This design was run with modified .lib files in place of the original ASAP7 PDK's. Gate delays, capacitances and power were changed (see the excerpt below), so these are not the results of the original ASAP7. The PDK's .lef, .gds and wire RC files are unchanged.

`config.mk`:
```
export PLATFORM = asap7
export DESIGN_NAME = moore_pattern_detector
export DESIGN_NICKNAME = d
export VERILOG_FILES = /design/src/rtl/moore_pd_pkg.sv /design/src/rtl/moore_pd_counter.sv /design/src/rtl/moore_pattern_detector.sv
export SDC_FILE = /design/constraint.sdc
export NUM_CORES = 1
export LEC_CHECK = 0
export ABC_AREA = 1
export CORE_ASPECT_RATIO = 1.5
export CORE_MARGIN = 1.5
export CORE_UTILIZATION = 40
export CORNER = TC
export CTS_CLUSTER_SIZE = 24
export DETAILED_ROUTE_END_ITERATION = 10
export DONT_BUFFER_PORTS = 1
export HOLD_SLACK_MARGIN = 2.0
export PLACE_DENSITY = 0.55
export SLEW_MARGIN = 20
export SYNTH_ARGS = -nofsm -noshare
export SYNTH_HDL_FRONTEND = slang
export SYNTH_SLANG_ARGS = --single-unit
export TC_NLDM_LIB_FILES = /design/modified/asap7sc7p5t_AO_RVT_TT_nldm_211120.lib /design/modified/asap7sc7p5t_INVBUF_RVT_TT_nldm_220122.lib /design/modified/asap7sc7p5t_OA_RVT_TT_nldm_211120.lib /design/modified/asap7sc7p5t_SIMPLE_RVT_TT_nldm_211120.lib /design/modified/asap7sc7p5t_SEQ_RVT_TT_nldm_220123.lib
export TNS_END_PERCENT = 5
```
`constraint.sdc`:
```
# times in ps, capacitances in fF
create_clock -name clk -period 210 [get_ports clk]
set_input_delay 10.5 -clock clk [delete_from_list [all_inputs] [get_ports clk]]
set_output_delay 10.5 -clock clk [all_outputs]
set_load 2 [all_outputs]
```
`src/rtl/moore_pd_pkg.sv`:
```
// moore_pd_pkg: shared defaults and the combinational prefix search used as the
// next-state function of moore_pattern_detector.
package moore_pd_pkg;
  localparam int PAT_W_DEF = 4;
  localparam int CNT_W_DEF = 8;
  localparam int MAX_W = 16;
  localparam logic [MAX_W-1:0] PAT_RST_DEF = 16'b1011;
  // Largest j <= min(k+1, pat_w) whose last j bits of {history,in} equal the top j pattern bits
  function automatic logic [4:0] prefix_len(input logic [MAX_W-1:0] history, input logic in,
                                            input logic [MAX_W-1:0] pattern, input int k,
                                            input int pat_w);
    logic [MAX_W:0] h;
    logic hit;
    int lim;
    prefix_len = '0;
    h = {history, in};
    lim = (k + 1 > pat_w) ? pat_w : k + 1;
    for (int j = 1; j <= MAX_W; j++) begin
      hit = j <= lim;
      for (int i = 0; i < MAX_W; i++)
        if (i < j && h[5'(i)] != pattern[4'(pat_w - j + i)]) hit = 1'b0;
      if (hit) prefix_len = 5'(j);
    end
  endfunction
endpackage

```
`src/rtl/moore_pd_counter.sv`:
```
// moore_pd_counter: saturating match counter; a clear coinciding with an increment yields 1.
module moore_pd_counter #(
  parameter int CNT_W = 8
) (
  input  logic             clk,
  input  logic             reset_n,
  input  logic             inc,
  input  logic             clr,
  output logic [CNT_W-1:0] cnt
);
  always_ff @(posedge clk or negedge reset_n)
    if (!reset_n) cnt <= '0;
    else if (clr) cnt <= CNT_W'(inc);
    else if (inc && cnt != '1) cnt <= cnt + CNT_W'(1);
endmodule

```
`src/rtl/moore_pattern_detector.sv`:
```
// moore_pattern_detector: programmable Moore serial pattern detector with overlap control.
// Define MOORE_PD_MATCH_CNT_EN to build the saturating match counter; otherwise match_cnt is 0.
module moore_pattern_detector
  import moore_pd_pkg::*;
#(
  parameter int               PAT_W   = PAT_W_DEF,
  parameter logic [PAT_W-1:0] PAT_RST = PAT_W'(PAT_RST_DEF),
  parameter int               CNT_W   = CNT_W_DEF,
  localparam int              ST_W    = $clog2(PAT_W + 1)
) (
  input  logic             clk,
  input  logic             reset_n,
  input  logic             load,
  input  logic [PAT_W-1:0] pattern_i,
  input  logic             overlap,
  input  logic             in_valid,
  input  logic             in,
  input  logic             cnt_clear,
  output logic             match,
  output logic [ST_W-1:0]  state_o,
  output logic [CNT_W-1:0] match_cnt
);
  localparam logic [ST_W-1:0] S_MATCH = ST_W'(PAT_W);
  logic [PAT_W-1:0] pat, hist, hist_nxt;
  logic [ST_W-1:0]  state, state_nxt;
  logic             fresh;
  always_ff @(posedge clk or negedge reset_n)
    if (!reset_n) begin
      state <= '0;
      hist  <= '0;
      pat   <= PAT_RST;
      match <= 1'b0;
    end else begin
      state <= state_nxt;
      hist  <= hist_nxt;
      match <= state_nxt == S_MATCH;
      if (load) pat <= pattern_i;
    end
  // Non-overlapping mode restarts the search from scratch once a match has been reported
  always_comb begin
    fresh = state == S_MATCH && !overlap;
    state_nxt = load ? '0 : !in_valid ? state : fresh ? ST_W'(in == pat[PAT_W-1]) :
                ST_W'(prefix_len(MAX_W'(hist), in, MAX_W'(pat), int'(state), PAT_W));
    hist_nxt = load ? '0 : !in_valid ? hist : fresh ? PAT_W'(in) : {hist[PAT_W-2:0], in};
  end
  assign state_o = state;
`ifdef MOORE_PD_MATCH_CNT_EN
  logic inc;
  assign inc = state_nxt == S_MATCH && !(state == S_MATCH && !in_valid);
  moore_pd_counter #(.CNT_W(CNT_W)) u_cnt (
    .clk    (clk),
    .reset_n(reset_n),
    .inc    (inc),
    .clr    (cnt_clear),
    .cnt    (match_cnt)
  );
`else
  logic unused_cnt_clear;
  assign unused_cnt_clear = cnt_clear;
  assign match_cnt = '0;
`endif
endmodule

```
`asap7_excerpts/config.mk`:
```
# From asap7/config.mk (excerpt)
# The design's config.mk overrides what is set with ?=.
export DONT_USE_CELLS          = *x1p*_ASAP7* *xp*_ASAP7*
export DONT_USE_CELLS          += SDF* ICG*
export IO_PLACER_H             ?= M4
export IO_PLACER_V             ?= M5
export PLACE_DENSITY ?= 0.60
export MIN_ROUTING_LAYER       ?= M2
export MIN_CLK_ROUTING_LAYER   ?= M4
export MAX_ROUTING_LAYER       ?= M7
```
`asap7_excerpts/tech.lef`:
```
# From asap7/lef/asap7_tech_1x_201209.lef (excerpt)
LAYER M1
  TYPE ROUTING ;
  DIRECTION VERTICAL ;
  PITCH 0.036 ;
  WIDTH 0.018 ;
END M1
LAYER M2
  TYPE ROUTING ;
  DIRECTION HORIZONTAL ;
  WIDTH 0.018 ;
  PITCH 0.045 0.036 ;
END M2
LAYER M3
  TYPE ROUTING ;
  DIRECTION VERTICAL ;
  PITCH 0.036 ;
  WIDTH 0.018 ;
END M3
LAYER M4
  TYPE ROUTING ;
  DIRECTION HORIZONTAL ;
  PITCH 0.048 ;
  WIDTH 0.024 ;
END M4
LAYER M5
  TYPE ROUTING ;
  DIRECTION VERTICAL ;
  PITCH 0.048 ;
  WIDTH 0.024 ;
END M5
LAYER M6
  TYPE ROUTING ;
  DIRECTION HORIZONTAL ;
  PITCH 0.064 ;
  WIDTH 0.032 ;
END M6
LAYER M7
  TYPE ROUTING ;
  DIRECTION VERTICAL ;
  PITCH 0.064 ;
  WIDTH 0.032 ;
  TYPE ROUTING ;
  DIRECTION VERTICAL ;
END M7
# From asap7/lef/asap7sc7p5t_28_R_1x_220121a.lef (excerpt)
SITE asap7sc7p5t
  CLASS CORE ;
  SIZE 0.054 BY 0.270 ;
END asap7sc7p5t
```
`asap7_excerpts/setRC.tcl`:
```
# From asap7/setRC.tcl (excerpt)
# kohm/um and fF/um, for estimates until the routed wires are extracted.
set_layer_rc -layer M2 -resistance 4.62311E-02 -capacitance 1.84542E-01
set_layer_rc -layer M3 -resistance 3.63251E-02 -capacitance 1.53955E-01
set_layer_rc -layer M4 -resistance 2.03083E-02 -capacitance 1.89434E-01
set_layer_rc -layer M5 -resistance 1.93005E-02 -capacitance 1.71593E-01
set_layer_rc -layer M6 -resistance 1.18619E-02 -capacitance 1.76146E-01
set_layer_rc -layer M7 -resistance 1.25311E-02 -capacitance 1.47030E-01
set_wire_rc -signal -resistance 3.23151E-02 -capacitance 1.73323E-01
set_wire_rc -clock -resistance 5.13971E-02 -capacitance 1.44549E-01
```
`asap7_excerpts/modified/cells.lib`:
```
/* modified .lib: these are not the original PDK's values */
/* Excerpt of the modified library that the flow read. Cells: for some kinds of gate, the type with
   the most total area after synthesis of the first run. It also covers part of the worst setup path
   after layout of the first run. Some of that path's arcs have their delay table, with only the
   index points near the path's slews and loads. Of an arc's conditions, only those that set its
   delay on the path are kept. The other tables are samples, cut to their first index points. All
   files have the units and conditions of the first. Everything else is left out. */
/* /design/modified/asap7sc7p5t_AO_RVT_TT_nldm_211120.lib (modified) */
library (asap7sc7p5t_AO_RVT_TT_nldm_211120) {
  delay_model : table_lookup;
  capacitive_load_unit (1,ff);
  leakage_power_unit : "1pW";
  time_unit : "1ps";
  voltage_unit : "1V";
  nom_voltage : 0.7;
  lu_table_template (delay_template_7x7_x1) {
    variable_1 : input_net_transition;
    variable_2 : total_output_net_capacitance;
  }
  cell (AO21x1_ASAP7_75t_R) {
    area : 0.08748;
    leakage_power () {
      value : 134.68;
    }
    pin (Y) {
      direction : output;
      function : "(A1 * A2) + (B)";
      timing () {
        related_pin : "A1";
        timing_sense : positive_unate;
        timing_type : combinational;
        cell_rise (delay_template_7x7_x1) {
          index_1 ("5, 10, 20");
          index_2 ("0.72, 1.44");
          values ( \
            "16.4919, 19.7289", \
            "17.5878, 20.8231", \
            "19.6007, 22.8395" \
          );
        }
      }
    }
    pin (A1) {
      direction : input;
      capacitance : 0.67279;
      rise_capacitance : 0.67279;
      fall_capacitance : 0.66245;
    }
    pin (A2) {
      direction : input;
      capacitance : 0.689724;
      rise_capacitance : 0.689724;
      fall_capacitance : 0.689228;
    }
    pin (B) {
      direction : input;
      capacitance : 0.690592;
      rise_capacitance : 0.683057;
      fall_capacitance : 0.690592;
    }
  }
}
/* /design/modified/asap7sc7p5t_INVBUF_RVT_TT_nldm_220122.lib (modified) */
library (asap7sc7p5t_INVBUF_RVT_TT_nldm_211120) {
  lu_table_template (delay_template_7x7_x1) {
    variable_1 : input_net_transition;
    variable_2 : total_output_net_capacitance;
  }
  cell (BUFx2_ASAP7_75t_R) {
    area : 0.0729;
    leakage_power () {
      value : 227.831;
    }
    pin (Y) {
      direction : output;
      function : "A";
      timing () {
        related_pin : "A";
        timing_sense : positive_unate;
        timing_type : combinational;
        cell_rise (delay_template_7x7_x1) {
          index_1 ("5, 10");
          index_2 ("1.44, 2.88, 5.76");
          values ( \
            "9.08372, 10.8622, 14.067", \
            "10.0372, 11.7783, 15.0419" \
          );
        }
      }
    }
    pin (A) {
      direction : input;
      capacitance : 0.694563;
      rise_capacitance : 0.694563;
      fall_capacitance : 0.694499;
    }
  }
  cell (INVx1_ASAP7_75t_R) {
    area : 0.04374;
    leakage_power () {
      value : 53.2052;
    }
    pin (Y) {
      direction : output;
      function : "!A";
      timing () {
        related_pin : "A";
        timing_sense : negative_unate;
        timing_type : combinational;
        cell_rise (delay_template_7x7_x1) {
          index_1 ("5, 10, 20");
          index_2 ("0.72, 1.44, 2.88");
          values ( \
            "5.18036, 7.38094, 11.6816", \
            "6.52452, 8.71193, 12.9847", \
            "8.6949, 11.4514, 15.8735" \
          );
        }
      }
    }
    pin (A) {
      direction : input;
      capacitance : 0.750113;
      rise_capacitance : 0.750113;
      fall_capacitance : 0.749773;
    }
  }
}
/* /design/modified/asap7sc7p5t_OA_RVT_TT_nldm_211120.lib (modified) */
library (asap7sc7p5t_OA_RVT_TT_nldm_211120) {
  lu_table_template (delay_template_7x7_x1) {
    variable_1 : input_net_transition;
    variable_2 : total_output_net_capacitance;
  }
  power_lut_template (power_template_7x7_x1) {
    variable_1 : input_transition_time;
    variable_2 : total_output_net_capacitance;
  }
  cell (OAI21x1_ASAP7_75t_R) {
    area : 0.11664;
    leakage_power () {
      value : 229.739;
    }
    pin (Y) {
      direction : output;
      function : "(!A1 * !A2) + (!B)";
      timing () {
        related_pin : "A2";
        timing_sense : negative_unate;
        timing_type : combinational;
        cell_fall (delay_template_7x7_x1) {
          index_1 ("5, 10, 20");
          index_2 ("0.72, 1.44, 2.88");
          values ( \
            "4.20699, 5.31452, 7.50289", \
            "4.8497, 5.96669, 8.16682", \
            "5.89312, 7.15399, 9.46177" \
          );
        }
      }
      internal_power () {
        related_pin : "B";
        when : "(!A1 * A2)";
        rise_power (power_template_7x7_x1) {
          index_1 ("5, 10");
          index_2 ("0.72, 1.44");
          values ( \
            "0.20401, 0.206201", \
            "0.198067, 0.202036" \
          );
        }
      }
    }
    pin (A1) {
      direction : input;
      capacitance : 1.47949;
      rise_capacitance : 1.47949;
      fall_capacitance : 1.45908;
    }
    pin (A2) {
      direction : input;
      capacitance : 1.26682;
      rise_capacitance : 1.26682;
      fall_capacitance : 1.26672;
    }
    pin (B) {
      direction : input;
      capacitance : 1.66342;
      rise_capacitance : 1.66057;
      fall_capacitance : 1.66342;
    }
  }
}
/* /design/modified/asap7sc7p5t_SIMPLE_RVT_TT_nldm_211120.lib (modified) */
library (asap7sc7p5t_SIMPLE_RVT_TT_nldm_211120) {
  lu_table_template (delay_template_7x7_x1) {
    variable_1 : input_net_transition;
    variable_2 : total_output_net_capacitance;
  }
  power_lut_template (power_template_7x7_x1) {
    variable_1 : input_transition_time;
    variable_2 : total_output_net_capacitance;
  }
  cell (NAND2x1_ASAP7_75t_R) {
    area : 0.08748;
    leakage_power () {
      value : 118.606;
    }
    pin (Y) {
      direction : output;
      function : "(!A) + (!B)";
      timing () {
        related_pin : "B";
        timing_sense : negative_unate;
        timing_type : combinational;
        cell_rise (delay_template_7x7_x1) {
          index_1 ("5, 10, 20, 40");
          index_2 ("0.72, 1.44, 2.88");
          values ( \
            "5.13559, 7.00439, 10.5799", \
            "6.19882, 8.03285, 11.6158", \
            "8.11812, 10.2357, 13.8174", \
            "10.8433, 13.7325, 18.2306" \
          );
        }
      }
      internal_power () {
        related_pin : "B";
        rise_power (power_template_7x7_x1) {
          index_1 ("5, 10, 20");
          index_2 ("0.72, 1.44, 2.88");
          values ( \
            "0.141543, 0.147174, 0.151734", \
            "0.135975, 0.140386, 0.145489", \
            "0.130466, 0.133823, 0.138907" \
          );
        }
      }
    }
    pin (A) {
      direction : input;
      capacitance : 1.40606;
      rise_capacitance : 1.40606;
      fall_capacitance : 1.35464;
    }
    pin (B) {
      direction : input;
      capacitance : 1.40627;
      rise_capacitance : 1.40416;
      fall_capacitance : 1.40627;
    }
  }
  cell (NOR2x1_ASAP7_75t_R) {
    area : 0.08748;
    leakage_power () {
      value : 96.0135;
    }
    pin (Y) {
      direction : output;
      function : "(!A * !B)";
      timing () {
        related_pin : "B";
        timing_sense : negative_unate;
        timing_type : combinational;
        cell_rise (delay_template_7x7_x1) {
          index_1 ("10, 20");
          index_2 ("0.72, 1.44");
          values ( \
            "7.28509, 9.54705", \
            "9.20843, 11.8689" \
          );
        }
      }
    }
    pin (A) {
      direction : input;
      capacitance : 1.3218;
      rise_capacitance : 1.27214;
      fall_capacitance : 1.3218;
    }
    pin (B) {
      direction : input;
      capacitance : 1.34268;
      rise_capacitance : 1.34268;
      fall_capacitance : 1.33942;
    }
  }
  cell (OR2x2_ASAP7_75t_R) {
    area : 0.08748;
    leakage_power () {
      value : 160.699;
    }
    pin (Y) {
      direction : output;
      function : "(A) + (B)";
      timing () {
        related_pin : "A";
        timing_sense : positive_unate;
        timing_type : combinational;
        cell_rise (delay_template_7x7_x1) {
          index_1 ("5, 10, 20");
          index_2 ("1.44, 2.88");
          values ( \
            "14.5783, 17.2365", \
            "15.9683, 18.6391", \
            "18.6216, 21.2579" \
          );
        }
      }
    }
    pin (A) {
      direction : input;
      capacitance : 0.587792;
      rise_capacitance : 0.574731;
      fall_capacitance : 0.587792;
    }
    pin (B) {
      direction : input;
      capacitance : 0.604086;
      rise_capacitance : 0.604086;
      fall_capacitance : 0.602688;
    }
  }
  cell (TIEHIx1_ASAP7_75t_R) {
    area : 0.04374;
    leakage_power () {
      value : 1.51692;
    }
    pin (H) {
      direction : output;
      function : "1";
    }
  }
  cell (XNOR2x2_ASAP7_75t_R) {
    area : 0.16038;
    pin (Y) {
      direction : output;
      function : "(A * B) + (!A * !B)";
      timing () {
        related_pin : "A";
        timing_sense : negative_unate;
        timing_type : combinational;
        when : "!B";
        cell_fall (delay_template_7x7_x1) {
          index_1 ("40, 80, 160");
          index_2 ("1.44, 2.88");
          values ( \
            "35.4242, 38.3931", \
            "40.7747, 43.7322", \
            "48.267, 51.2331" \
          );
        }
      }
    }
    pin (A) {
      direction : input;
      capacitance : 1.20609;
      rise_capacitance : 1.20081;
      fall_capacitance : 1.20609;
    }
    pin (B) {
      direction : input;
      capacitance : 1.16603;
      rise_capacitance : 1.16603;
      fall_capacitance : 1.03635;
    }
  }
  cell (XOR2x1_ASAP7_75t_R) {
    area : 0.17496;
    leakage_power () {
      value : 334.182;
    }
    pin (Y) {
      direction : output;
      function : "(A * !B) + (!A * B)";
    }
    pin (A) {
      direction : input;
      capacitance : 1.88356;
      rise_capacitance : 1.88356;
      fall_capacitance : 1.86345;
    }
    pin (B) {
      direction : input;
      capacitance : 1.888;
      rise_capacitance : 1.888;
      fall_capacitance : 1.83619;
    }
  }
}
/* /design/modified/asap7sc7p5t_SEQ_RVT_TT_nldm_220123.lib (modified) */
library (asap7sc7p5t_SEQ_RVT_TT_nldm_220123) {
  lu_table_template (delay_template_7x7) {
    variable_1 : input_net_transition;
    variable_2 : total_output_net_capacitance;
  }
  power_lut_template (passive_power_template_7x1) {
    variable_1 : input_transition_time;
  }
  cell (DFFASRHQNx1_ASAP7_75t_R) {
    area : 0.37908;
    leakage_power () {
      value : 444.375;
    }
    pin (QN) {
      direction : output;
      function : "IQN";
      timing () {
        related_pin : "CLK";
        timing_sense : non_unate;
        timing_type : rising_edge;
        cell_rise (delay_template_7x7) {
          index_1 ("10, 20");
          index_2 ("5.76, 11.52");
          values ( \
            "71.1378, 92.503", \
            "74.0934, 95.4765" \
          );
        }
      }
    }
    pin (CLK) {
      direction : input;
      capacitance : 0.675833;
      rise_capacitance : 0.675833;
      fall_capacitance : 0.6732;
      internal_power () {
        when : "(!D * !RESETN * !SETN * !QN)";
        rise_power (passive_power_template_7x1) {
          index_1 ("5, 10, 20");
          values ( \
            "0.162879, 0.161106, 0.158129" \
          );
        }
      }
    }
    pin (D) {
      direction : input;
      capacitance : 0.820051;
      rise_capacitance : 0.820051;
      fall_capacitance : 0.815782;
    }
    pin (RESETN) {
      direction : input;
      capacitance : 1.08009;
      rise_capacitance : 1.08009;
      fall_capacitance : 1.07649;
    }
    pin (SETN) {
      direction : input;
      capacitance : 1.576;
      rise_capacitance : 1.57277;
      fall_capacitance : 1.576;
    }
    ff (IQN,IQNN) {
      clear : "!SETN";
      clocked_on : "CLK";
      next_state : "!D";
      preset : "!RESETN";
    }
  }
}
```
# results with the modified .lib
# Use of the excerpt's cells after synthesis of the first run
# synth_cell_usage
cell_type,n,area_um2
DFFASRHQNx1,11,4.170
OAI21x1,7,0.816
NAND2x1,9,0.787
INVx1,16,0.700
NOR2x1,8,0.700
BUFx2,9,0.656
XOR2x1,3,0.525
AO21x1,5,0.437
XNOR2x2,2,0.321
OR2x2,1,0.087
TIEHIx1,1,0.044
other types (12),20,2.552
all cells,92,11.795

# Worst setup path after layout of the first run, arc by arc
# With extracted wires. A load is pins plus wire; the timer also models wire resistance, so a delay can differ from the table's value at that load.
# layout_path_start
path_kind,register to register
launch_clock_arrival_ps,22.2
# layout_path_arcs
cell_type,pins,edge_in_out,input_wire_delay_ps,input_transition_ps,fanout,load_cap_fF,cell_delay_ps
DFFASRHQNx1,CLK -> QN,rise -> rise,0.0,13.7,4,6.20,73.6
XNOR2x2,A -> Y,rise -> fall,0.7,60.6,1,1.57,38.4
NAND2x1,B -> Y,fall -> rise,0.1,10.8,2,1.71,8.8
OA22x2,A2 -> Y,rise -> rise,0.1,13.6,1,1.58,13.0
OAI21x1,A2 -> Y,rise -> fall,0.2,6.9,2,2.46,7.0
NOR2x1,B -> Y,fall -> rise,0.2,11.6,1,0.91,8.2
OA21x2,B -> Y,rise -> rise,0.1,10.0,1,0.95,11.5
# layout_path_end
t_arrival_ps,184.1
required_time_ps,217.4
slack_ps,33.3

# results with the modified .lib
==> out/results.md, run 1 <==
| Item | Value | Unit |
|---|---|---|
| Antenna-violating nets left | 0 | - |
| Maximum clock frequency | 5660 | MHz |
| Delay contributed by the slowest stage of the critical path | 74 | ps |
| Count of unresolved DRC violations after routing | 0 | - |
| Wire length on M3 | 111 | um |
| Total Wirelength | 206 | um |
| Maximum Capacitance Violations | 0 | - |
| Yosys top cell area share | 35.4 | % |
| I/O pin count | 23 | - |
| Number of register bits inferred by synthesis | 11 | - |
| Syn-to-layout area delta | 23.4 | % |
| Post_cts resized | 0 | - |
| Worst slack at placement | 35.5 | ps |
| Final Slew Violations | 0 | - |
| Maximum fanout encountered on the critical timing path | 4 | - |
| Final cycle utilization of the critical path | 84.2 | % |
| M4 capacity usage during global routing | 1.40 | % |
| M3 usage | 8.36 | % |
| Number of I/O port buffers | 0 | - |
| CP top delay family | flip-flops | - |
| Syn_area_per_cell | 0.128 | um2 |
| Placeable core region | 28.3 | um2 |
| Data arrival time of the worst path | 184 | ps |
| 1st-pass router iterations | 3 | - |
| Post-CTS Hold Fix Bufs | 15 | - |
| Required time of the critical path | 217 | ps |
| Number of instances in the synthesized netlist | 92 | - |
| Final GP Congestion | 0.513 | - |
| Top cell types by occurrence after synthesis | INVx1_ASAP7_75t_R (16), DFFASRHQNx1_ASAP7_75t_R (11), BUFx2_ASAP7_75t_R (9), NAND2x1_ASAP7_75t_R (9), NOR2x1_ASAP7_75t_R (8) | - |
| Leading register cell type out of synthesis | DFFASRHQNx1_ASAP7_75t_R | - |
| Kind of critical path | register to register | - |
| Clock net sink count | 11 | - |
| M2 routed wirelength after detailed routing | 69 | um |
| Cell-by-cell listing of the critical path | XNOR2x2, NAND2x1, OA22x2, OAI21x1, NOR2x1, OA21x2 | - |
| Overflow left after global routing | 0 | - |
| Final hold vios | 0 | - |
| CTS H-tree depth | 1 | - |
| Number of cells traversed by the worst register-to-register path | 6 | - |
| Die X-Extent | 7.43 | um |
| Post-synth cell types | 23 | - |
| Share of power burned in registers | 27.9 | % |
| Number of setup buffers added after CTS | 0 | - |
| Cts bufs inserted | 3 | - |
| Routing usage on M2 | 5.81 | % |
| Startpoint type of the worst setup path | register | - |
| Leading post-synthesis cells by cell area | DFFASRHQNx1_ASAP7_75t_R (35%), OAI21x1_ASAP7_75t_R (6.9%), NAND2x1_ASAP7_75t_R (6.7%) | - |
| First-pass GRT wire length | 323 | um |
| Site Rows | 24 | - |
| Unrepaired setup endpoints after global routing | false | - |
| Final-stage net count | 130 | - |
| Total power density per cell area | 8280 | nW/um2 |
| Buffer and inverter count on the worst path | 0 | - |
| Skew-Pair Late Insertion Delay | 22 | ps |
| Share of total power in the clock network | 37.5 | % |
| Vias in the first global route | 765 | - |
| Internal power | 61.2 | uW |
| Final setup slack of the worst path | 33.3 | ps |
| Proportion of synthesized flip-flops having asynchronous set or reset | 100 | % |
| Setup_tns | 0 | ps |
| Effective utilization at floorplan | 41.6 | % |
| Clock tree from TritonCTS | done | - |
| Switching fraction of total power | 49.2 | % |
| Number of warnings issued by yosys | 1 | - |
| Number of setup violations in the final report | 0 | - |
| Most repeated cell in the gate-level netlist after synthesis | INVx1_ASAP7_75t_R | - |
| Total number of vias | 758 | - |
| Diode insertion count for antenna repair | 0 | - |
| Sw power | 59.2 | uW |
| Worst hold slack | 3.67 | ps |
| Y dimension of the die | 9.65 | um |
| Average via count per standard cell | 4.57 | - |
| Count of cells along the worst hold path | 2 | - |
| Worst clock skew on the final layout | 1.67 | ps |
| Min Clock Period, post-route | 177 | ps |
| Clock edge transition at the registers on the reported setup and hold paths | 14 | ps |
| Max Root-Sink Buffers | 2 | - |
| Design Power | 120 | uW |
| Critical path's slowest cell | DFFASRHQNx1_ASAP7_75t_R | - |
| Number of design-rule violations left by the first detailed-router iteration | 32 | - |
| Run status | finished clean | - |
| Headroom to the max-slew limit | 78.9 | % |
| Sequential element share of the synthesized area | 35.4 | % |
| Combined area of all synthesized cells | 11.8 | um2 |
| GRT Overall Usage | 3.58 | % |
| Die Footprint | 71.7 | um2 |
| CP Capture Type | register | - |
| Gate power share | 34.6 | % |
| Largest net degree at the start of global routing | 13 | - |
| Root buffer selected by CTS | BUFx2_ASAP7_75t_R | - |
| Top cell type by total area after synthesis | DFFASRHQNx1_ASAP7_75t_R | - |
| Avg WL per Cell | 1.24 | um |
| Maximum VDD drop | 1690 | uV |
| Most used routing layer in global routing | M3 | - |
| Proportion of layout cells with a drive suffix above 1 | 27.1 | % |
| Worst slew pin tran | 67.7 | ps |
| Placed wire-length estimate after detailed placement | 173 | um |
| Length of routed M4 wiring | 11 | um |
| Class of the tightest hold or removal check | input port to register | - |
| Total stage count of the critical path | 6 | - |
| Leak | 12.4 | nW |
-- per-stage QoR --
step,instance area (um2),utilization (%),instances
final,14.6,51.3,166
after global routing,14.6,51.3,166
after CTS,14.6,51.3,166
after detailed placement,13.2,46.5,147
after global placement,13.2,46.5,147
after floorplan,12.5,-,109
-- metal layers --
| metal | vias to the layer above | part of all wire (%) |
|---|---|---|
| M4 | 18 | 5.3 |
| M1 | 303 | - |
| M5 | 0 | 6.8 |
| M2 | 404 | 33 |
| M3 | 33 | 54 |
| M6 | 0 | 0 |
| M7 | - | 0 |
-- sequential cells by signal, summed over array words and instances (netlist names) --
name and count:
hist 3, pat 4, match 1, state_o 3
-- cells in the final DEF (no fill, tap or decap), drive strengths merged --
| master | count |
|---|---|
| AO21 | 5 |
| AO22 | 1 |
| AO32 | 2 |
| BUF | 21 |
| DFFASRHQN | 11 |
| INV | 16 |
| NAND2 | 9 |
| NAND3 | 2 |
| NOR2 | 8 |
| OA21 | 4 |
| OA22 | 1 |
| OA31 | 1 |
| OAI21 | 7 |
| OR2 | 1 |
| OR3 | 1 |
| TIEHI | 11 |
| TIELO | 8 |
| XNOR2 | 4 |
| XOR2 | 5 |
-- layout make-up --
| class | count | area (um2) |
|---|---|---|
| clock buffer | 4 | 0.292 |
| fill | 170 | 13.8 |
| inverter | 16 | 0.700 |
| multi-input combinational | 51 | 5.89 |
| sequential | 11 | 4.17 |
| tap | 48 | 1.40 |
| tie | 19 | 0.831 |
| timing repair buffer | 17 | 1.27 |
-- power by group through the flow --
stage / logic (mW) / registers, mW / clock network, mW
6_report: 0.0416 / 0.0337 / 0.0451
5_1_grt: 0.0439 / 0.0339 / 0.0477
4_1_cts: 0.0417 / 0.0338 / 0.0462
3_5_place_dp: 0.0339 / 0.0343 / 0
3_3_place_gp: 0.0337 / 0.0342 / 0
2_1_floorplan: 0.0364 / 0.0334 / 0
-- logic make-up after synthesis --
logic type	count (synthesis)	synth area share [%]
buf+inv	28	14.0
compound gates	21	20.3
simple gates	21	16.8
flops	11	35.4
xor+xnor	9	12.9
other cells	2	0.742
-- final timing paths --
| kind | from | end | slack [ps] |
|---|---|---|---|
| setup / recovery | pat[2] | match | 33 |
| hold / removal | load | pat[1] | 4 |
| setup reg to reg | pat[2] | match | 33 |
| hold reg to reg | state_o[2] | state_o[1] | 77 |
| max in group asynchronous | reset_n | pat[0] | 176 |
| min in group asynchronous | reset_n | hist[1] | 6 |
No activity file was read; power rests on OpenSTA's default activity.
==> run 2, diff against run 1 <==
--- a/config.mk
+++ b/config.mk
@@ -14,7 +14,7 @@
 export DETAILED_ROUTE_END_ITERATION = 10
 export DONT_BUFFER_PORTS = 1
 export HOLD_SLACK_MARGIN = 2.0
-export PLACE_DENSITY = 0.55
+export PLACE_DENSITY = 0.57
 export SLEW_MARGIN = 20
 export SYNTH_ARGS = -nofsm -noshare
 export SYNTH_HDL_FRONTEND = slang
==> constraint.sdc (replaced) <==
# times in ps, capacitances in fF
create_clock -name clk -period 150 [get_ports clk]
set_input_delay 7.5 -clock clk [delete_from_list [all_inputs] [get_ports clk]]
set_output_delay 7.5 -clock clk [all_outputs]
set_load 2 [all_outputs]
# results with the modified .lib
==> run 2 against run 1 <==
- sequential share of layout area shrank 2.8 points
- global-route usage increased by 0.40 points
- clock power rose by 40%
- hold slack worse by 0.19 ps
- the flow now finishes with violations (setup timing)
- count of clock-buffer cells in the layout stayed put
- highest routed layer unchanged
- first-iteration DRC count down 84%
- flip-flop and latch count unchanged
- total power up 50%
- largest cell class unchanged
- cell count increased by 11%
- sequential power is 22% higher
- critical path depth up 1
==> out/results.md, run 2 (synthesized netlist as in run 1, its figures left out) <==
| Item | Value | Unit | Delta |
|---|---|---|---|
| Cell area after placement | 14.5 | um2 | was 13.2 um2 |
| CP Capture Type | register | - | unchanged |
| Top register by number of flip-flops | pat | - | unchanged |
| Overflow left after global routing | 0 | - | unchanged |
| Maximum Capacitance Violations | 0 | - | unchanged |
| Syn-to-layout area delta | 36.5 | % | was 23.4% |
| Avg WL per Cell | 1.17 | um | was 1.24 um |
| Cts bufs inserted | 3 | - | unchanged |
| Final cycle utilization of the critical path | 108 | % | was 84.2% |
| Commonest cells after routing, fill and taps aside | BUFx2_ASAP7_75t_R (21), BUFx3_ASAP7_75t_R (18), INVx1_ASAP7_75t_R (16) | - | was BUFx2_ASAP7_75t_R (19), INVx1_ASAP7_75t_R (16), DFFASRHQNx1_ASAP7_75t_R (11), TIEHIx1_ASAP7_75t_R (11), NAND2x1_ASAP7_75t_R (9) |
| Post_cts resized | 0 | - | unchanged |
| Effective utilization at floorplan | 41.6 | % | unchanged |
| Count of unresolved DRC violations after routing | 0 | - | unchanged |
| Largest net degree at the start of global routing | 12 | - | was 13 |
| Clock tree from TritonCTS | done | - | unchanged |
| CTS H-tree depth | 1 | - | unchanged |
| Skew-Pair Late Insertion Delay | 22 | ps | about the same |
| Number of flip-flops under the largest register name | 4 | - | unchanged |
| Unrepaired setup endpoints after global routing | true | - | was false |
| Maximum fanout encountered on the critical timing path | 3 | - | was 4 |
| Delay contributed by the slowest stage of the critical path | 54 | ps | was 74 ps |
| Maximum VDD drop | 2360 | uV | was 1690 uV |
| GRT Overall Usage | 3.98 | % | was 3.58% |
| Required time of the critical path | 157 | ps | was 217 ps |
| Die Footprint | 71.7 | um2 | unchanged |
| Design Power | 181 | uW | was 120 uW |
| Run status | complete, but fails checks | - | was finished clean |
| Final GP Congestion | 0.511 | - | was 0.513 |
| Worst slew pin tran | 38.4 | ps | was 67.7 ps |
| CP top delay family | flip-flops | - | unchanged |
| Kind of critical path | register to register | - | unchanged |
| Total number of vias | 820 | - | was 758 |
| Data arrival time of the worst path | 169 | ps | was 184 ps |
| Number of setup violations in the final report | 3 | - | was 0 |
| Share of power burned in registers | 22.6 | % | was 27.9% |
| Failing checks | setup timing | - |  |
| Setup_tns | -28.6 | ps | was 0 ps |
| Proportion of layout cells with a drive suffix above 1 | 36.8 | % | was 27.1% |
| Y dimension of the die | 9.65 | um | unchanged |
| Filler Cells Inserted | 184 | - | was 170 |
| Root buffer selected by CTS | BUFx2_ASAP7_75t_R | - | unchanged |
| Startpoint type of the worst setup path | register | - | unchanged |
| Internal power | 95.4 | uW | was 61.2 uW |
| Max Root-Sink Buffers | 2 | - | unchanged |
| Die X-Extent | 7.43 | um | unchanged |
| Share of total power in the clock network | 34.8 | % | was 37.5% |
| Worst slack at placement | -8.03 | ps | was 35.5 ps |
| Total Wirelength | 215 | um | was 206 um |
| Number of design-rule violations left by the first detailed-router iteration | 5 | - | was 32 |
| Antenna-violating nets left | 0 | - | unchanged |
| Non-filler instance count after layout | 184 | - | was 166 |
| Buffer and inverter count on the worst path | 1 | - | was 0 |
| Gate power share | 42.5 | % | was 34.6% |
| Final setup slack of the worst path | -11.4 | ps | was 33.3 ps |
| Worst clock skew on the final layout | 1.85 | ps | was 1.67 ps |
| Placeable core region | 28.3 | um2 | unchanged |
| Final hold vios | 0 | - | unchanged |
| I/O pin count | 23 | - | unchanged |
| Startpoint of the worst register-to-register path | pat[2] | - | unchanged |
| 1st-pass router iterations | 2 | - | was 3 |
| Final-stage net count | 148 | - | was 130 |
| Final Slew Violations | 0 | - | unchanged |
| Number of I/O port buffers | 0 | - | unchanged |
| Site Rows | 24 | - | unchanged |
| Switching fraction of total power | 47.3 | % | was 49.2% |
| Maximum clock frequency | 6200 | MHz | was 5660 MHz |
| First element of the critical path | pat[2] | - | unchanged |
| Leak | 16.7 | nW | was 12.4 nW |
| Final instance area | 16.1 | um2 | was 14.6 um2 |
| Critical path's slowest cell | DFFASRHQNx1_ASAP7_75t_R | - | unchanged |
| Total power density per cell area | 11300 | nW/um2 | was 8280 nW/um2 |
| First-pass GRT wire length | 356 | um | was 323 um |
| Cell-by-cell listing of the critical path | BUFx3, XNOR2x2, NAND2x1, OA22x2, OAI21x1, NOR2x1, OA21x2 | - | was XNOR2x2, NAND2x1, OA22x2, OAI21x1, NOR2x1, OA21x2 |
| Diode insertion count for antenna repair | 0 | - | unchanged |
| Headroom to the max-slew limit | 88.0 | % | was 78.9% |
| Vias in the first global route | 868 | - | was 765 |
| Clock edge transition at the registers on the reported setup and hold paths | 14 | ps | about the same |
| Placed wire-length estimate after detailed placement | 176 | um | was 173 um |
| Average via count per standard cell | 4.46 | - | was 4.57 |
| Most common library cell in the layout ignoring fill and taps | BUFx2_ASAP7_75t_R | - | unchanged |
| Clock net sink count | 11 | - | unchanged |
| Min Clock Period, post-route | 161 | ps | was 177 ps |
| Class of the tightest hold or removal check | input port to async pin | - | was input port to register |
| Sw power | 85.8 | uW | was 59.2 uW |
| Placed Cells incl. Taps | 162 | - | was 147 |
-- run 2: final cells by class --
type / instances / area [um2] / area share (%)
multi-input cells: 51 / 5.89 / 36.6
flip-flops and latches: 11 / 4.17 / 25.9
repair buffers: 35 / 2.81 / 17.5
well taps: 48 / 1.40 / 8.70
tie cells: 19 / 0.831 / 5.16
inverters: 16 / 0.700 / 4.35
clock buffers: 4 / 0.292 / 1.81
-- run 2: tightest hold or removal path: stages --
cell and delay [ps]:
BUFx2_ASAP7_75t_R 7, BUFx2_ASAP7_75t_R 8, BUFx2_ASAP7_75t_R 8, BUFx2_ASAP7_75t_R 21
-- run 2: per-layer routing --
metal	vias to the layer above	track usage, %	wire length [um]
M7	-	0	0
M3	34	9.07	115
M1	337	-	-
M5	0	2.90	18
M6	0	0	0
M2	427	6.06	70
M4	22	1.34	11
-- run 2: final timing paths --
kind                            to  cells past startpoint  slack [ps]
min in group clk            pat[2]                      3           4
max in group asynchronous   pat[3]                      4         119
hold reg to reg            hist[2]                      3          72
hold / removal              pat[2]                      4           3
setup / recovery             match                      7         -11
setup reg to reg             match                      7         -11
-- run 2: power groups by stage --
stage / Combinational, mW / Clock, mW / Sequential, mW
after global placement: 0.0641 / 0 / 0.0417
after floorplan: 0.0509 / 0 / 0.0468
final: 0.0770 / 0.0631 / 0.0410
after CTS: 0.0762 / 0.0645 / 0.0410
after global routing: 0.0812 / 0.0675 / 0.0412
after detailed placement: 0.0642 / 0 / 0.0417
-- run 2: repair_timing --
action                     4_1_cts  5_1_grt
setup endpoints to repair        3        4
pin swaps                        0        1
hold endpoints to repair        18        0
setup buffers                    0        1
hold buffers                    17        0
-- run 2: metrics by stage --
step                hold WS, ps  util, %
global placement          -14.6     51.1
finish                     3.48     56.8
detailed placement        -14.5     51.1
CTS                        2.67     56.5
floorplan                 -16.0        -
global route               2.84     56.8
==> run 3, diff against run 2 <==
--- a/config.mk
+++ b/config.mk
@@ -6,15 +6,14 @@
 export NUM_CORES = 1
 export LEC_CHECK = 0
 export ABC_AREA = 1
-export CORE_ASPECT_RATIO = 1.5
 export CORE_MARGIN = 1.5
-export CORE_UTILIZATION = 40
+export CORE_UTILIZATION = 50
 export CORNER = TC
 export CTS_CLUSTER_SIZE = 24
 export DETAILED_ROUTE_END_ITERATION = 10
 export DONT_BUFFER_PORTS = 1
 export HOLD_SLACK_MARGIN = 2.0
-export PLACE_DENSITY = 0.57
+export PLACE_DENSITY = 0.68
 export SLEW_MARGIN = 20
 export SYNTH_ARGS = -nofsm -noshare
 export SYNTH_HDL_FRONTEND = slang
# results with the modified .lib
==> run 3 against run 2 <==
- the flow still finishes with violations (setup timing)
- combinational power shrank 3.1%
- maximum frequency increased by 2.6%
- non-clock buffer count down 4
- cell count is 9.8% lower
- critical path depth is the same
==> out/results.md, run 3 (synthesized netlist as in run 1, its figures left out) <==
| Item | Value | Unit | Delta |
|---|---|---|---|
| Run status | complete, but fails checks | - | unchanged |
| Failing checks | setup timing | - | unchanged |
| Maximum Capacitance Violations | 0 | - | unchanged |
| Setup_tns | -10.5 | ps | was -28.6 ps |
| Number of I/O port buffers | 0 | - | unchanged |
| Commonest cells after routing, fill and taps aside | BUFx2_ASAP7_75t_R (20), INVx1_ASAP7_75t_R (16), BUFx3_ASAP7_75t_R (15) | - | was BUFx2_ASAP7_75t_R (21), BUFx3_ASAP7_75t_R (18), INVx1_ASAP7_75t_R (16) |
| Top register by number of flip-flops | pat | - | unchanged |
| CP top delay family | flip-flops | - | unchanged |
| Number of cells traversed by the worst register-to-register path | 7 | - | unchanged |
| Final GP Congestion | 0.486 | - | was 0.511 |
| Site Rows | 17 | - | was 24 |
| Startpoint of the worst register-to-register path | pat[2] | - | unchanged |
| Wire length on M3 | 102 | um | was 115 um |
| Final Slew Violations | 0 | - | unchanged |
| Proportion of layout cells with a drive suffix above 1 | 34.8 | % | was 36.8% |
| Count of unresolved DRC violations after routing | 0 | - | unchanged |
| Final core utilization | 69.6 | % | was 56.8% |
| Total Wirelength | 214 | um | was 215 um |
| Root buffer selected by CTS | BUFx2_ASAP7_75t_R | - | unchanged |
| Required time of the critical path | 158 | ps | was 157 ps |
| Number of design-rule violations left by the first detailed-router iteration | 27 | - | was 5 |
| Worst clock skew on the final layout | 1.84 | ps | was 1.85 ps |
| Final-stage net count | 144 | - | was 148 |
| Final cycle utilization of the critical path | 105 | % | was 108% |
| Vias in the first global route | 829 | - | was 868 |
| Total power density per cell area | 11700 | nW/um2 | was 11300 nW/um2 |
| Die X-Extent | 7.86 | um | was 7.43 um |
| Filler Cells Inserted | 113 | - | was 184 |
| Overflow left after global routing | 0 | - | unchanged |
| Buffer and inverter count on the worst path | 1 | - | unchanged |
| M2 routed wirelength after detailed routing | 74 | um | was 70 um |
| Number of setup violations in the final report | 2 | - | was 3 |
| Diode insertion count for antenna repair | 0 | - | unchanged |
| Clock edge transition at the registers on the reported setup and hold paths | 14 | ps | about the same |
| Total number of vias | 857 | - | was 820 |
| Data arrival time of the worst path | 165 | ps | was 169 ps |
| First-pass GRT wire length | 341 | um | was 356 um |
| Headroom to the max-slew limit | 87.6 | % | was 88.0% |
| Worst slew pin tran | 39.8 | ps | was 38.4 ps |
| Worst hold slack | 2.51 | ps | was 3.48 ps |
| Cts bufs inserted | 3 | - | unchanged |
| Y dimension of the die | 7.86 | um | was 9.65 um |
| I/O pin count | 23 | - | unchanged |
| Avg WL per Cell | 1.29 | um | was 1.17 um |
| Minimum setup slack among reg-to-reg paths | -7 | ps | was -11 ps |
| Length of routed M4 wiring | 22 | um | was 11 um |
| Average via count per standard cell | 5.16 | - | was 4.46 |
| Maximum clock frequency | 6360 | MHz | was 6200 MHz |
| Leak | 15.9 | nW | was 16.7 nW |
| Capturing instance or port of the critical path | match | - | unchanged |
| Final hold vios | 0 | - | unchanged |
| CTS H-tree depth | 1 | - | unchanged |
| Startpoint type of the worst setup path | register | - | unchanged |
| Clock net sink count | 11 | - | unchanged |
| Delay contributed by the slowest stage of the critical path | 49 | ps | was 54 ps |
| Worst R2R End | match | - | unchanged |
| Number of flip-flops under the largest register name | 4 | - | unchanged |
| Largest net degree at the start of global routing | 12 | - | unchanged |
| First element of the critical path | pat[2] | - | unchanged |
| Kind of critical path | register to register | - | unchanged |
| Class of the tightest hold or removal check | input port to async pin | - | unchanged |
| Worst slack at placement | -5.03 | ps | was -8.03 ps |
| Maximum VDD drop | 4280 | uV | was 2360 uV |
| Effective utilization at floorplan | 53.5 | % | was 41.6% |
| Min Clock Period, post-route | 157 | ps | was 161 ps |
| Non-filler instance count after layout | 166 | - | was 184 |
| Post_cts resized | 0 | - | unchanged |
| Syn-to-layout area delta | 30.2 | % | was 36.5% |
| Maximum fanout encountered on the critical timing path | 4 | - | was 3 |
| Critical path's slowest cell | DFFASRHQNx1_ASAP7_75t_R | - | unchanged |
| CP Capture Type | register | - | unchanged |
| Most common library cell in the layout ignoring fill and taps | BUFx2_ASAP7_75t_R | - | unchanged |
| Cell-by-cell listing of the critical path | BUFx3, XNOR2x2, NAND2x1, OA22x2, OAI21x1, NOR2x1, OA21x2 | - | unchanged |
| Placed wire-length estimate after detailed placement | 171 | um | was 176 um |
| Final setup slack of the worst path | -7.30 | ps | was -11.4 ps |
| GRT Overall Usage | 4.49 | % | was 3.98% |
| Antenna-violating nets left | 0 | - | unchanged |
| Die Footprint | 61.7 | um2 | was 71.7 um2 |
| Max Root-Sink Buffers | 2 | - | unchanged |
| Skew-Pair Late Insertion Delay | 23 | ps | was 22 ps |
| Placeable core region | 22.1 | um2 | was 28.3 um2 |
| Placed Cells incl. Taps | 145 | - | was 162 |
| 1st-pass router iterations | 2 | - | unchanged |
| Total stage count of the critical path | 7 | - | unchanged |
| Clock tree from TritonCTS | done | - | unchanged |
| Unrepaired setup endpoints after global routing | true | - | unchanged |
run 3: how the worst min path moves through the flow:
| stage | slack [ps] | cells after the start | start | to |
|---|---|---|---|---|
| finish | 3 | 4 | reset_n | hist[2] |
| detailed placement | -14 | 0 | reset_n | pat[3] |
| global placement | -14 | 0 | reset_n | pat[3] |
| global route | 2 | 4 | reset_n | hist[2] |
| floorplan | -16 | 0 | reset_n | pat[0] |
| CTS | 3 | 4 | load | state_o[1] |
run 3: report_power, final:
group          switching (mW)  internal, mW
Sequential            0.00229        0.0384
Clock                  0.0382        0.0264
Combinational          0.0464        0.0281
Total                  0.0870        0.0929
run 3: area by class of cell:
| type | instances | area, um2 | area share (%) |
|---|---|---|---|
| clock buffers | 4 | 0.292 | 1.90 |
| multi-input cells | 51 | 5.89 | 38.4 |
| repair buffers | 31 | 2.48 | 16.1 |
| flip-flops and latches | 11 | 4.17 | 27.2 |
| tie cells | 19 | 0.831 | 5.41 |
| well taps | 34 | 0.991 | 6.46 |
| inverters | 16 | 0.700 | 4.56 |
run 3: through the flow:
stage          area (um2)  power [mW]
3_5_place_dp         13.8       0.103
6_report             15.4       0.180
2_1_floorplan        12.5      0.0977
4_1_cts              15.4       0.181
5_1_grt              15.4       0.187
3_3_place_gp         13.8       0.103
run 3: routing by layer:
layer	track usage (%)	share of wire (%)	up-vias
M7	0	0	-
M6	0	0	0
M5	2.59	7.0	0
M4	1.65	10	17
M3	9.11	48	54
M2	8.66	35	456
M1	-	-	330
run 3: worst reg2reg max path: stages (launching register included):
cell,delay [ps]
DFFASRHQNx1_ASAP7_75t_R,49
BUFx3_ASAP7_75t_R,14
XNOR2x2_ASAP7_75t_R,31
NAND2x1_ASAP7_75t_R,9
OA22x2_ASAP7_75t_R,13
OAI21x1_ASAP7_75t_R,7
NOR2x1_ASAP7_75t_R,9
OA21x2_ASAP7_75t_R,12
run 3: repair_timing:
action,4_1_cts,5_1_grt
endpoints found under the setup margin,2,3
hold buffers,16,0
pin swaps,0,1
setup buffers,1,0
endpoints found under the hold margin,19,0
